[src/rtl/aftab_daru_pkg.sv]
// Shared types and constants for the AFTAB data/address read unit.
package aftab_daru_pkg;

  typedef enum logic [1:0] {
    IDLE = 2'd0,
    READ = 2'd1,
    DONE = 2'd2
  } daru_state_e;

  localparam logic [1:0] BYTE = 2'd0;
  localparam logic [1:0] HALF = 2'd1;
  localparam logic [1:0] WORD = 2'd3;

  localparam int LANE_W = 2;

endpackage

[src/rtl/aftab_daru_misalign_chk.sv]
// Combinational misalignment flags for instruction fetches and data loads.
module aftab_daru_misalign_chk
  import aftab_daru_pkg::*;
(
  input  logic [1:0] addr_low,
  input  logic [1:0] n_bytes,
  input  logic       data_instr_bar,
  input  logic       check_en,
  output logic       instr_misaligned,
  output logic       load_misaligned
);

  logic half_bad;
  logic word_bad;

  // Byte accesses can never be misaligned; size 2 behaves as a word.
  assign half_bad = (n_bytes == HALF) & addr_low[0];
  assign word_bad = n_bytes[1] & (addr_low != 2'b00);

  assign instr_misaligned = check_en & ~data_instr_bar & (addr_low != 2'b00);
  assign load_misaligned  = check_en & data_instr_bar & (half_bad | word_bad);

endmodule

[src/rtl/aftab_daru.sv]
// AFTAB data/address read unit: reads 1, 2 or 4 bytes little-endian into a word.
// Optional macro DARU_MISALIGN_BLOCK_EN refuses starts that raise a misalignment flag.
module aftab_daru
  import aftab_daru_pkg::*;
#(
  parameter int ADDR_WIDTH = 32
) (
  input  logic                  clk,
  input  logic                  rst,
  input  logic                  startDARU,
  input  logic [1:0]            nBytes,
  input  logic [ADDR_WIDTH-1:0] addrIn,
  input  logic [7:0]            memData,
  input  logic                  memReady,
  input  logic                  dataInstrBar,
  input  logic                  checkMisalignedDARU,
  output logic                  instrMisalignedFlag,
  output logic                  loadMisalignedFlag,
  output logic                  completeDARU,
  output logic [31:0]           dataOut,
  output logic [ADDR_WIDTH-1:0] addrOut,
  output logic                  readMem
);

  daru_state_e             state;
  daru_state_e             state_next;
  logic [ADDR_WIDTH-1:0]   base;
  logic [LANE_W-1:0]       counter;
  logic [LANE_W-1:0]       nb;
  logic [LANE_W-1:0]       nb_in;
  logic                    start_ok;
  logic                    last_byte;

  aftab_daru_misalign_chk u_misalign_chk (
    .addr_low         (addrIn[1:0]),
    .n_bytes          (nBytes),
    .data_instr_bar   (dataInstrBar),
    .check_en         (checkMisalignedDARU),
    .instr_misaligned (instrMisalignedFlag),
    .load_misaligned  (loadMisalignedFlag)
  );

`ifdef DARU_MISALIGN_BLOCK_EN
  assign start_ok = startDARU & ~(instrMisalignedFlag | loadMisalignedFlag);
`else
  assign start_ok = startDARU;
`endif

  assign nb_in     = (nBytes == 2'd2) ? WORD : nBytes;
  assign last_byte = (counter == nb);
  assign addrOut   = base + ADDR_WIDTH'(counter);

  always_ff @(posedge clk or negedge rst) begin
    if (!rst) begin
      state <= IDLE;
    end else begin
      state <= state_next;
    end
  end

  always_comb begin
    state_next   = state;
    readMem      = 1'b0;
    completeDARU = 1'b0;
    case (state)
      IDLE: begin
        if (start_ok) state_next = READ;
      end
      READ: begin
        readMem = 1'b1;
        if (memReady && last_byte) state_next = DONE;
      end
      DONE: begin
        completeDARU = 1'b1;
        state_next   = IDLE;
      end
      default: state_next = IDLE;
    endcase
  end

  // The counter parks on the final lane so addrOut keeps the last address read.
  always_ff @(posedge clk or negedge rst) begin
    if (!rst) begin
      base    <= '0;
      counter <= '0;
      nb      <= '0;
      dataOut <= '0;
    end else begin
      case (state)
        IDLE: begin
          if (start_ok) begin
            base    <= addrIn;
            nb      <= nb_in;
            counter <= '0;
            dataOut <= '0;
          end
        end
        READ: begin
          if (memReady) begin
            dataOut[{counter, 3'b000} +: 8] <= memData;
            if (!last_byte) counter <= counter + 1'b1;
          end
        end
        default: ;
      endcase
    end
  end

endmodule

[config.mk]
export PLATFORM = ihp-sg13g2
export DESIGN_NAME = aftab_daru
export DESIGN_NICKNAME = d
export VERILOG_FILES = /design/src/rtl/aftab_daru_pkg.sv /design/src/rtl/aftab_daru_misalign_chk.sv /design/src/rtl/aftab_daru.sv
export SDC_FILE = /design/constraint.sdc
export NUM_CORES = 1
export LEC_CHECK = 0
export ABC_AREA = 1
export BUFFER_PORTS_ARGS = -buffer_cell sg13g2_buf_2
export CAP_MARGIN = 20
export CORE_ASPECT_RATIO = 1.1
export CORE_UTILIZATION = 23
export CTS_BUF_LIST = sg13g2_buf_4 sg13g2_buf_8
export DETAILED_ROUTE_END_ITERATION = 7
export PLACE_DENSITY_LB_ADDON = 0.15
export SYNTH_ARGS = -nofsm -noshare
export SYNTH_HDL_FRONTEND = slang
export SYNTH_HIERARCHICAL = 1
export SYNTH_SLANG_ARGS = --single-unit
export TNS_END_PERCENT = 50
[constraint.sdc]
create_clock -name clk -period 2.6 [get_ports clk]
set_input_delay 0.13 -clock clk [delete_from_list [all_inputs] [get_ports clk]]
set_output_delay 0.13 -clock clk [all_outputs]
set_load 0.05 [all_outputs]
==> impl_metrics.yaml, run 1 <==
grt:
  grt_util_metal4: 0
  grt_use_metal3: 0.08220
  busiest_layer: "Metal2"
  grt_util_all_layers: 0.05191
  grt_max_degree: 17
  antenna_found_initial: 0
  grt_pass1_vias: 3284
  grt_pass1_wl_um: 22570
  metal2_usage: 0.1306
  grt_overflow: 0
detailed_routing:
  drt_iter0_drc: 151
  avgViaCountPerCell: 5.466
  drc: 0
  first_pass_iters: 4
  postRouteWirelength_um: 15160
  post_drt_wl_per_cell_um: 27.47
  dr_wl_metal3_um: 6551
  wirelength_metal2_um: 8400
  wl_metal4_um: 210
  ant_nets: 0
  vias: 3017
synthesis:
  syn-cell-area_um2: 6198
  synth_compound_area_frac: 0.08957
  syn_avg_cell_area_um2: 17.26
  synth_cells: 359
  synth_xor_xnor_area_share: 0.04918
  synth_comb_area_leader: "simple AND/OR/NAND/NOR gates"
  ys_types: 24
  synth_fp_nets: 407
  synth.yosys.seq_area_share: 0.5533
  muxShareOfSynthArea: 0.06733
  ys_seq_elements: 70
  ys_warn_count: 4
  synthSimpleGateAreaFrac: 0.1698
min_path:
  hold_path_class: "in2reg"
  hold_path_end: "base[31]$_DFFE_PN0P_"
  hold_path_depth: 3
  min_from: "addrIn[31]"
worst_setup_path:
  endpoint_kind: "output pin"
  reg2reg_to: "dataOut[15]$_DFFE_PN0P_"
  worstPathCellList: "nand2_2 > o21ai_1 > nand4_1 > buf_2 > buf_1 > buf_1 > buf_1 > buf_1 > buf_1 > buf_1 > buf_1 > buf_1 > buf_1 > buf_1 > buf_1 > buf_1 > buf_1 > buf_2 > buf_1 > buf_1 > buf_2 > o21ai_1 > nor2b_2 > buf_8"
  crit_type: "reg2out"
  cp_top_family: "buffers and inverters"
  rrSetupSlack_ps: 990
  critPathArrivalTime_ps: 2350
  cpMostUsedCell: "buf_1"
  critPathRequiredTime_ps: 2470
  timing.rr.start: "state[1]$_DFFE_PN0P_"
  crit_path_max_incr_delay_ps: 190
  rr_worst_depth: 8
  startpoint_type: "flip-flop"
  worstPathMaxFanout: 2
  worst_path_max_delay_cell: "dfrbpq_2"
  critPathBufInv: 19
layout:
  drive_gt1_frac: 0.2754
  multi_input_area_um2: 2337
  final_common_cell: "buf_2"
  fin_nets: 592
  seqCellArea_um2: 3436
  area_growth_pct: 31.06
  n_fill_cell: 1816
  final_cell_mix: "buf_2 (116), dfrbpq_1 (66), inv_1 (65)"
  antenna_cells: 0
place:
  post-place-ws_ps: -149.8
  io_buffers: 115
  globalplace.congestion: 0.5142
  dp_hpwl_um: 11760
sta:
  rsz0062_at_grt: "yes"
  max_freq_mhz: 402.6
  report.final.setup_viol: 0
  relSlewSlack: 0.8329
  setup_tns_ps: 0
  drv_slew: 0
  worst_slew_pin_slew_ps: 418.9
  drv_fanout: 1
  period_share: 0.9554
  hold_viol: 0
  min_period_ps: 2484
  fin_ws_ps: 116.0
  finalClockSkew_ps: 4.705
floorplanning:
  die_area_um2: 39680
  die_h_um: 207.2
  rows: 45
  core_um2: 26540
  start_util: 0.2336
  ios: 116
  die_x_um: 191.5
  taps: 0
clocking:
  clockBufferDepth: 2
  clkSinkCount: 70
  clk_pin_slew_ps: 30
  clk_latency_ps: 230
  cts_root_buf: "buf_8"
  cts_hold_buf: 0
  htree_num_levels: 4
  cts_tree: "built"
  cts_buffers: 17
pwr:
  pwr_density_cell_nw_per_um2: 653.9
  leakage_nw: 1186
  peakVddDrop_mv: 15.12
flow_run:
  max-cap-violations: 0
outcome:
  status: "complete, but fails checks"
  violations: "max-fanout violations"
-- logic make-up after synthesis --
family	after synthesis
muxes	23
buffers and inverters	71
xor gates and xnor gates	21
AOI/OAI and AO/OA	61
DFF	70
and+or+nand+nor	113
-- cell usage after synthesis (all sizes together) --
cell,instances,share of area
dfrbpq,70,0.55
inv,55,0.048
o21ai,39,0.057
nand4,37,0.065
nor2,28,0.034
mux2,23,0.067
a21oi,21,0.031
nand2,20,0.024
buf,16,0.023
nor2b,13,0.020
xnor2,12,0.028
xor2,9,0.021
nor3,6,0.013
and2,5,0.0073
nand3,2,0.0029
a22oi,1,0.0018
nand2b,1,0.0015
nand3b,1,0.0020
-- power by group --
group          total [mW]  internal [mW]  switching [mW]
clock network       0.799          0.487           0.312
logic                2.25          0.752            1.50
registers            2.26           2.08           0.189
total                5.31           3.31            2.00
-- worst reg2reg max path, stage by stage (launching register included) --
cell and delay, ps:
dfrbpq_1 170, inv_1 50, nand3b_1 310, o21ai_1 250, buf_1 170, buf_1 160, buf_1 170, nand4_1 140
o21ai_1 60
-- state kept, by name, summed over array words and instances (netlist names) --
name / count
base: 32
dataOut: 32
nb: 2
state: 2
counter: 2
-- how the worst max path moves through the flow --
stage | start | endpoint | slack (ps) | cells past startpoint
6_report | base[0]$_DFFE_PN0P_ | addrOut[6] | 120 | 24
5_1_grt | base[0]$_DFFE_PN0P_ | addrOut[29] | -110 | 15
4_1_cts | counter[0]$_DFFE_PN0P_ | addrOut[30] | 3 | 14
3_5_place_dp | counter[1]$_DFFE_PN0P_ | addrOut[30] | -150 | 13
3_3_place_gp | counter[1]$_DFFE_PN0P_ | addrOut[30] | -40 | 13
2_1_floorplan | counter[0]$_DFFE_PN0P_ | addrOut[31] | 9 | 14
-- cell type report --
class | count | area share
Clock buffer | 17 | 0.04936
Clock inverter | 10 | 0.006701
Inverter | 55 | 0.03686
Multi-Input combinational cell | 218 | 0.2877
Sequential cell | 70 | 0.4231
Timing Repair Buffer | 182 | 0.1963
-- per-layer routing --
layer   share of wire  up-vias
Metal1              -     1637
Metal2           0.55     1343
Metal4          0.014        2
Metal5       0.000066        -
Metal3           0.43       35
-- repair_timing --
action | CTS | global route
setup buffers | 32 | 3
endpoints found under the hold margin | 0 | 0
endpoints found under the setup margin | 10 | 9
gates resized for setup | 5 | 11
pin swaps | 8 | 10
cloned | 0 | 0
-- per-stage QoR --
step,cells,utilization,power (mW),hold WS (ps),area (µm²)
6_report,552,0.3061,5.312,80.51,8123
5_1_grt,552,0.3061,5.597,56.02,8123
4_1_cts,552,0.3043,5.342,55.08,8074
3_5_place_dp,494,0.2777,4.464,291.4,7370
3_3_place_gp,494,0.2777,4.462,288.5,7370
2_1_floorplan,359,-,3.809,227.0,6202
No activity file was read; power rests on OpenSTA's default activity.
==> run 2, diff against run 1 <==
CORE_ASPECT_RATIO = 0.6   (was 1.1)
==> run 2 against run 1 <==
  * The flow still finishes with violations (max-fanout violations)
  * Utilization decreased by 0.38 points
  * Design area fell by 2.0%
  * First-iteration DRC count down 17%
  * Die area rose by 0.91%
  * Clock skew up 1.6 ps
  * Routed wire length increased by 2.4%
  * Sequential share of layout area is 0.85 points higher
  * Sequential cell count unchanged
  * Clock-buffer cell count unchanged
  * Largest cell class unchanged
  * Largest power group unchanged
  * Highest routed layer is now Metal4
==> impl_metrics.yaml, run 2 (same netlist as run 1, synthesis figures left out) <==
outcome:
  status: "complete, but fails checks"
  violations: "max-fanout violations"
worst_setup_path:
  critPathArrivalTime_ps: 2290
  endpoint_kind: "output pin"
  worstPathMaxFanout: 4
  crit_path_max_incr_delay_ps: 190
  crit_type: "reg2out"
  rrSetupSlack_ps: 860
  worst_path_max_delay_cell: "dfrbpq_2"
  worstPathCellList: "nand2_2 > o21ai_1 > nand4_1 > buf_2 > nor3_2 > nand4_1 > nor3_2 > nand4_1 > buf_2 > nor3_2 > nand4_1 > buf_2 > nor3_2 > buf_2 > xor2_1 > buf_8"
  critPathRequiredTime_ps: 2470
  startpoint_type: "flip-flop"
place:
  globalplace.congestion: 0.4962
  place_inst: 493
  io_buffers: 115
  dp_hpwl_um: 12470
floorplanning:
  core_um2: 26350
  rows: 33
  taps: 0
  start_util: 0.2353
  die_x_um: 246.9
  die_area_um2: 40040
  die_h_um: 162.2
  ios: 116
grt:
  grt_overflow: 0
  grt_max_degree: 17
  grt_pass1_vias: 3237
  grt_util_all_layers: 0.05275
  grt_pass1_wl_um: 23230
  antenna_found_initial: 0
layout:
  final_util: 0.3023
  largestRegisters: "base (32), dataOut (32)"
  final_cell_mix: "buf_2 (116), dfrbpq_1 (66), inv_1 (65)"
  drive_gt1_frac: 0.2785
  final_common_cell: "buf_2"
  area_growth_pct: 28.48
  fin_nets: 575
  antenna_cells: 0
  fin_cells: 535
sta:
  finalClockSkew_ps: 6.343
  report.final.setup_viol: 0
  drv_slew: 0
  worst_slew_pin_slew_ps: 416.9
  max_freq_mhz: 413.9
  period_share: 0.9293
  relSlewSlack: 0.8337
  min_period_ps: 2416
  drv_fanout: 1
  setup_tns_ps: 0
  hold_viol: 0
  rsz0062_at_grt: "yes"
clocking:
  cts_root_buf: "buf_8"
  clk_pin_slew_ps: 30
  clk_latency_ps: 230
  htree_num_levels: 4
  cts_hold_buf: 0
  cts_buffers: 17
  clockBufferDepth: 2
  cts_tree: "built"
  clkSinkCount: 70
detailed_routing:
  drt_iter0_drc: 126
  vias: 2939
  first_pass_iters: 4
  post_drt_wl_per_cell_um: 29.03
  avgViaCountPerCell: 5.493
  drc: 0
  postRouteWirelength_um: 15530
  ant_nets: 0
flow_run:
  max-cap-violations: 0
min_path:
  hold_path_class: "in2reg"
pwr:
  pwr_density_cell_nw_per_um2: 663.6
  leakage_nw: 1184
  peakVddDrop_mv: 5.128
-- run 2: cell count changes in the layout (fill, tap and decap cells not counted), sizes merged --
cell	before	now
buf	199	182
-- run 2: what timing repair did --
action	CTS	global route
gates resized for setup	8	0
setup buffers	11	4
setup endpoints to repair	9	9
pin swaps	10	10
-- run 2: final cells by class --
| class | instances | area [µm²] |
|---|---|---|
| flip-flops and latches | 70 | 3436 |
| multi-input cells | 218 | 2333 |
| inverters | 55 | 299.4 |
| clock inverters | 10 | 54.43 |
| fillers | 1793 | 18380 |
| repair buffers | 165 | 1439 |
| clock buffers | 17 | 401.0 |
-- run 2: layer usage --
metal	share of wire	GRT usage	vias to the layer above	wire, µm
Metal1	-	-	1603	-
Metal2	0.50	0.1184	1323	7742
Metal3	0.49	0.09480	13	7648
Metal4	0.0091	0	0	142
Metal5	0	0	-	0
-- run 2: power breakdown --
| group | switching, mW | internal, mW |
|---|---|---|
| registers | 0.192 | 2.08 |
| logic | 1.50 | 0.710 |
| clock network | 0.325 | 0.487 |
-- run 2: worst max-delay path: cells and delay by family, from the launching register on --
family | cells | cell delay [ps]
AOI/OAI and AO/OA | 1 | 150
buffers and inverters | 5 | 570
xor gates and xnor gates | 1 | 130
and+or+nand+nor | 9 | 1030
DFF | 1 | 190
-- run 2: stage by stage --
step	setup slack (ps)	power (mW)	area, µm²	hold slack (ps)
final	183.9	5.285	7963	82.81
after floorplan	9.009	3.809	6202	227.0
after global routing	-19.76	5.596	7963	51.27
after detailed placement	-206.4	4.474	7359	291.0
after CTS	-16.06	5.343	7933	65.22
after global placement	-7.211	4.475	7359	290.6
-- run 2: worst paths after layout --
check | startpoint | end | cells after the start
setup / recovery | base[0]$_DFFE_PN0P_ | addrOut[29] | 16
hold / removal | addrIn[28] | base[28]$_DFFE_PN0P_ | 3
setup reg to reg | state[1]$_DFFE_PN0P_ | dataOut[26]$_DFFE_PN0P_ | 8
hold reg to reg | dataOut[14]$_DFFE_PN0P_ | dataOut[14]$_DFFE_PN0P_ | 2
max in group asynchronous | rst | dataOut[25]$_DFFE_PN0P_ | 4
min in group asynchronous | rst | dataOut[17]$_DFFE_PN0P_ | 1
==> run 3, diff against run 2 <==
CTS_BUF_LIST = sg13g2_buf_8   (was sg13g2_buf_4 sg13g2_buf_8)
SYNTH_HIERARCHICAL = default   (was 1)
==> run 3 against run 2 <==
  * The run still ends with max-fanout violations unresolved
  * Critical path depth fell by 1
  * Sequential cell count unchanged
  * Hold slack worse by 13 ps
  * Global-route usage is essentially flat
  * First-iteration DRC count up 30%
  * Utilization increased by 0.16 points
  * Final cell count increased by 2.1%
  * Sequential share of layout area down 0.56 points
  * Non-clock buffer count is the same
  * Register-to-register slack better by 130 ps
  * Synthesized area is 1.2% higher
  * Maximum frequency down 0.52%
  * Critical path type unchanged
==> impl_metrics.yaml, run 3 <==
synthesis:
  syn_avg_cell_area_um2: 16.91
  synth_fp_nets: 419
  synth_cells: 371
  ys_seq_elements: 70
  synthFlopType: "dfrbpq_1"
  syn-cell-area_um2: 6272
  ys_warn_count: 1
  ys_types: 24
  yosys.area.top_type_share: 0.5467
  synth_common_cells: "dfrbpq_1 (70), inv_1 (60), o21ai_1 (54)"
  synth_top_cell_by_area: "dfrbpq_1"
  synth.yosys.seq_area_share: 0.5467
  yosysMostFrequentCell: "dfrbpq_1"
  yosys-top-cells-area: "dfrbpq_1 (55%), o21ai_1 (7.8%), nand4_1 (6.4%)"
worst_setup_path:
  cp-startpoint: "base[0]$_DFFE_PN0P_"
  critPathRequiredTime_ps: 2470
  worstPathMaxFanout: 4
  worst_path_max_delay_cell: "dfrbpq_2"
  crit_type: "reg2out"
  timing.rr.start: "state[1]$_DFFE_PN0P_"
  critPathArrivalTime_ps: 2300
  endpoint_kind: "output pin"
  crit_path_max_incr_delay_ps: 200
  startpoint_type: "flip-flop"
  worstPathCellList: "nand2_2 > o21ai_1 > nand4_1 > nor3_2 > nand4_1 > buf_4 > nor3_2 > nand4_1 > buf_2 > nor3_2 > nand4_1 > buf_4 > nor3_2 > xor2_1 > buf_4"
sta:
  report.final.setup_viol: 0
  min_period_ps: 2429
  drv_fanout: 1
  max_freq_mhz: 411.7
  drv_slew: 0
  worst_slew_pin_slew_ps: 380.3
  hold_viol: 0
  rsz0062_at_grt: "yes"
  period_share: 0.9341
  relSlewSlack: 0.8483
  finalClockSkew_ps: 3.851
detailed_routing:
  first_pass_iters: 4
  post_drt_wl_per_cell_um: 28.97
  postRouteWirelength_um: 15820
  drt_iter0_drc: 164
  ant_nets: 0
  vias: 3019
  drc: 0
  avgViaCountPerCell: 5.529
min_path:
  hold_path_class: "in2reg"
  min_from: "addrIn[13]"
clocking:
  clk_pin_slew_ps: 30
  cts_root_buf: "buf_8"
  clkSinkCount: 70
  cts_buffers: 17
  cts_tree: "built"
  clockBufferDepth: 2
  clk_latency_ps: 230
  htree_num_levels: 4
floorplanning:
  core_um2: 26520
  die_h_um: 162.9
  die_x_um: 248.2
  rows: 33
  ios: 116
  taps: 0
  die_area_um2: 40430
  start_util: 0.2365
layout:
  final_cell_mix: "buf_2 (114), inv_1 (70), dfrbpq_1 (68)"
  fin_cells: 546
  largestRegisters: "base (32), dataOut (32)"
  final_common_cell: "buf_2"
  antenna_cells: 0
  area_growth_pct: 28.49
  fin_nets: 586
  drive_gt1_frac: 0.2747
grt:
  antenna_found_initial: 0
  grt_overflow: 0
  grt_util_all_layers: 0.05313
  grt_pass1_vias: 3370
  grt_pass1_wl_um: 24060
  grt_max_degree: 17
place:
  place_inst: 503
  globalplace.congestion: 0.4934
  dp_hpwl_um: 12570
  io_buffers: 115
pwr:
  pwr_density_cell_nw_per_um2: 688.7
  peakVddDrop_mv: 6.255
  leakage_nw: 1186
  finalPower_mw: 5.551
outcome:
  violations: "max-fanout violations"
  status: "complete, but fails checks"
flow_run:
  max-cap-violations: 0
-- run 3: metal layers --
layer | GRT usage | wire, µm | vias up | part of all wire
Metal1 | - | - | 1642 | -
Metal2 | 0.1256 | 8333 | 1354 | 0.53
Metal3 | 0.09056 | 7254 | 23 | 0.46
Metal4 | 0 | 227 | 0 | 0.014
Metal5 | 0 | 0 | - | 0
-- run 3: final timing paths --
path                                           end  slack, ps  cells past startpoint
max                                    addrOut[29]        170                     15
min                           base[13]$_DFFE_PN0P_         70                      3
max reg2reg                dataOut[28]$_DFFE_PN0P_        990                      8
min reg2reg                dataOut[22]$_DFFE_PN0P_        300                      2
max in group asynchronous      base[6]$_DFFE_PN0P_       1730                      4
min in group asynchronous   dataOut[8]$_DFFE_PN0P_        160                      1
-- run 3: layout make-up --
class                           count  area (µm²)
Fill cell                        1816       18470
Sequential cell                    70        3433
Multi-Input combinational cell    224        2388
Timing Repair Buffer              165        1457
Clock buffer                       17       401.0
Inverter                           60       326.6
Clock inverter                     10       54.43
-- run 3: repair_timing --
| item | in CTS | in global routing |
|---|---|---|
| setup endpoints to repair | 7 | 8 |
| setup buffers | 5 | 11 |
| gates resized for setup | 1 | 10 |
| pin swaps | 3 | 12 |
| hold buffers | 0 | 0 |
| gates cloned | 0 | 0 |
-- run 3: through the flow --
stage          area, µm²  setup TNS, ps  hold slack [ps]    util  setup WS, ps
2_1_floorplan       6272              0            227.0       -         197.3
3_3_place_gp        7419              0            291.1  0.2797         30.89
3_5_place_dp        7419         -110.6            291.3  0.2797        -49.00
5_1_grt             8060         -184.2            49.23  0.3039        -55.17
4_1_cts             7934              0            54.59  0.2991         25.38
6_report            8060              0            69.55  0.3039         171.3
-- run 3: kinds of logic (layout without fill, tap and decap cells) --
| group | Yosys count | in the layout | share of synthesized area |
|---|---|---|---|
| DFF | 70 | 70 | 0.5467 |
| muxes | 20 | 20 | 0.05785 |
| and+or+nand+nor | 115 | 115 | 0.1718 |
| xor gates and xnor gates | 22 | 22 | 0.05091 |
| AOI/OAI and AO/OA | 67 | 67 | 0.09719 |
| buffers and inverters | 77 | 252 | 0.07550 |
-- run 3: where the power goes --
part	switching, mW	internal [mW]
Combinational	1.63	0.740
Sequential	0.219	2.16
Clock	0.322	0.487
-- run 3: worst max-delay path, delay by kind of cell (launching register included) --
kind / cells / cell delay (ps)
AO/OA/AOI/OAI: 1 / 120
XOR/XNOR: 1 / 140
buffers and inverters: 4 / 480
flip-flops: 1 / 200
AND/OR/NAND/NOR: 9 / 1130
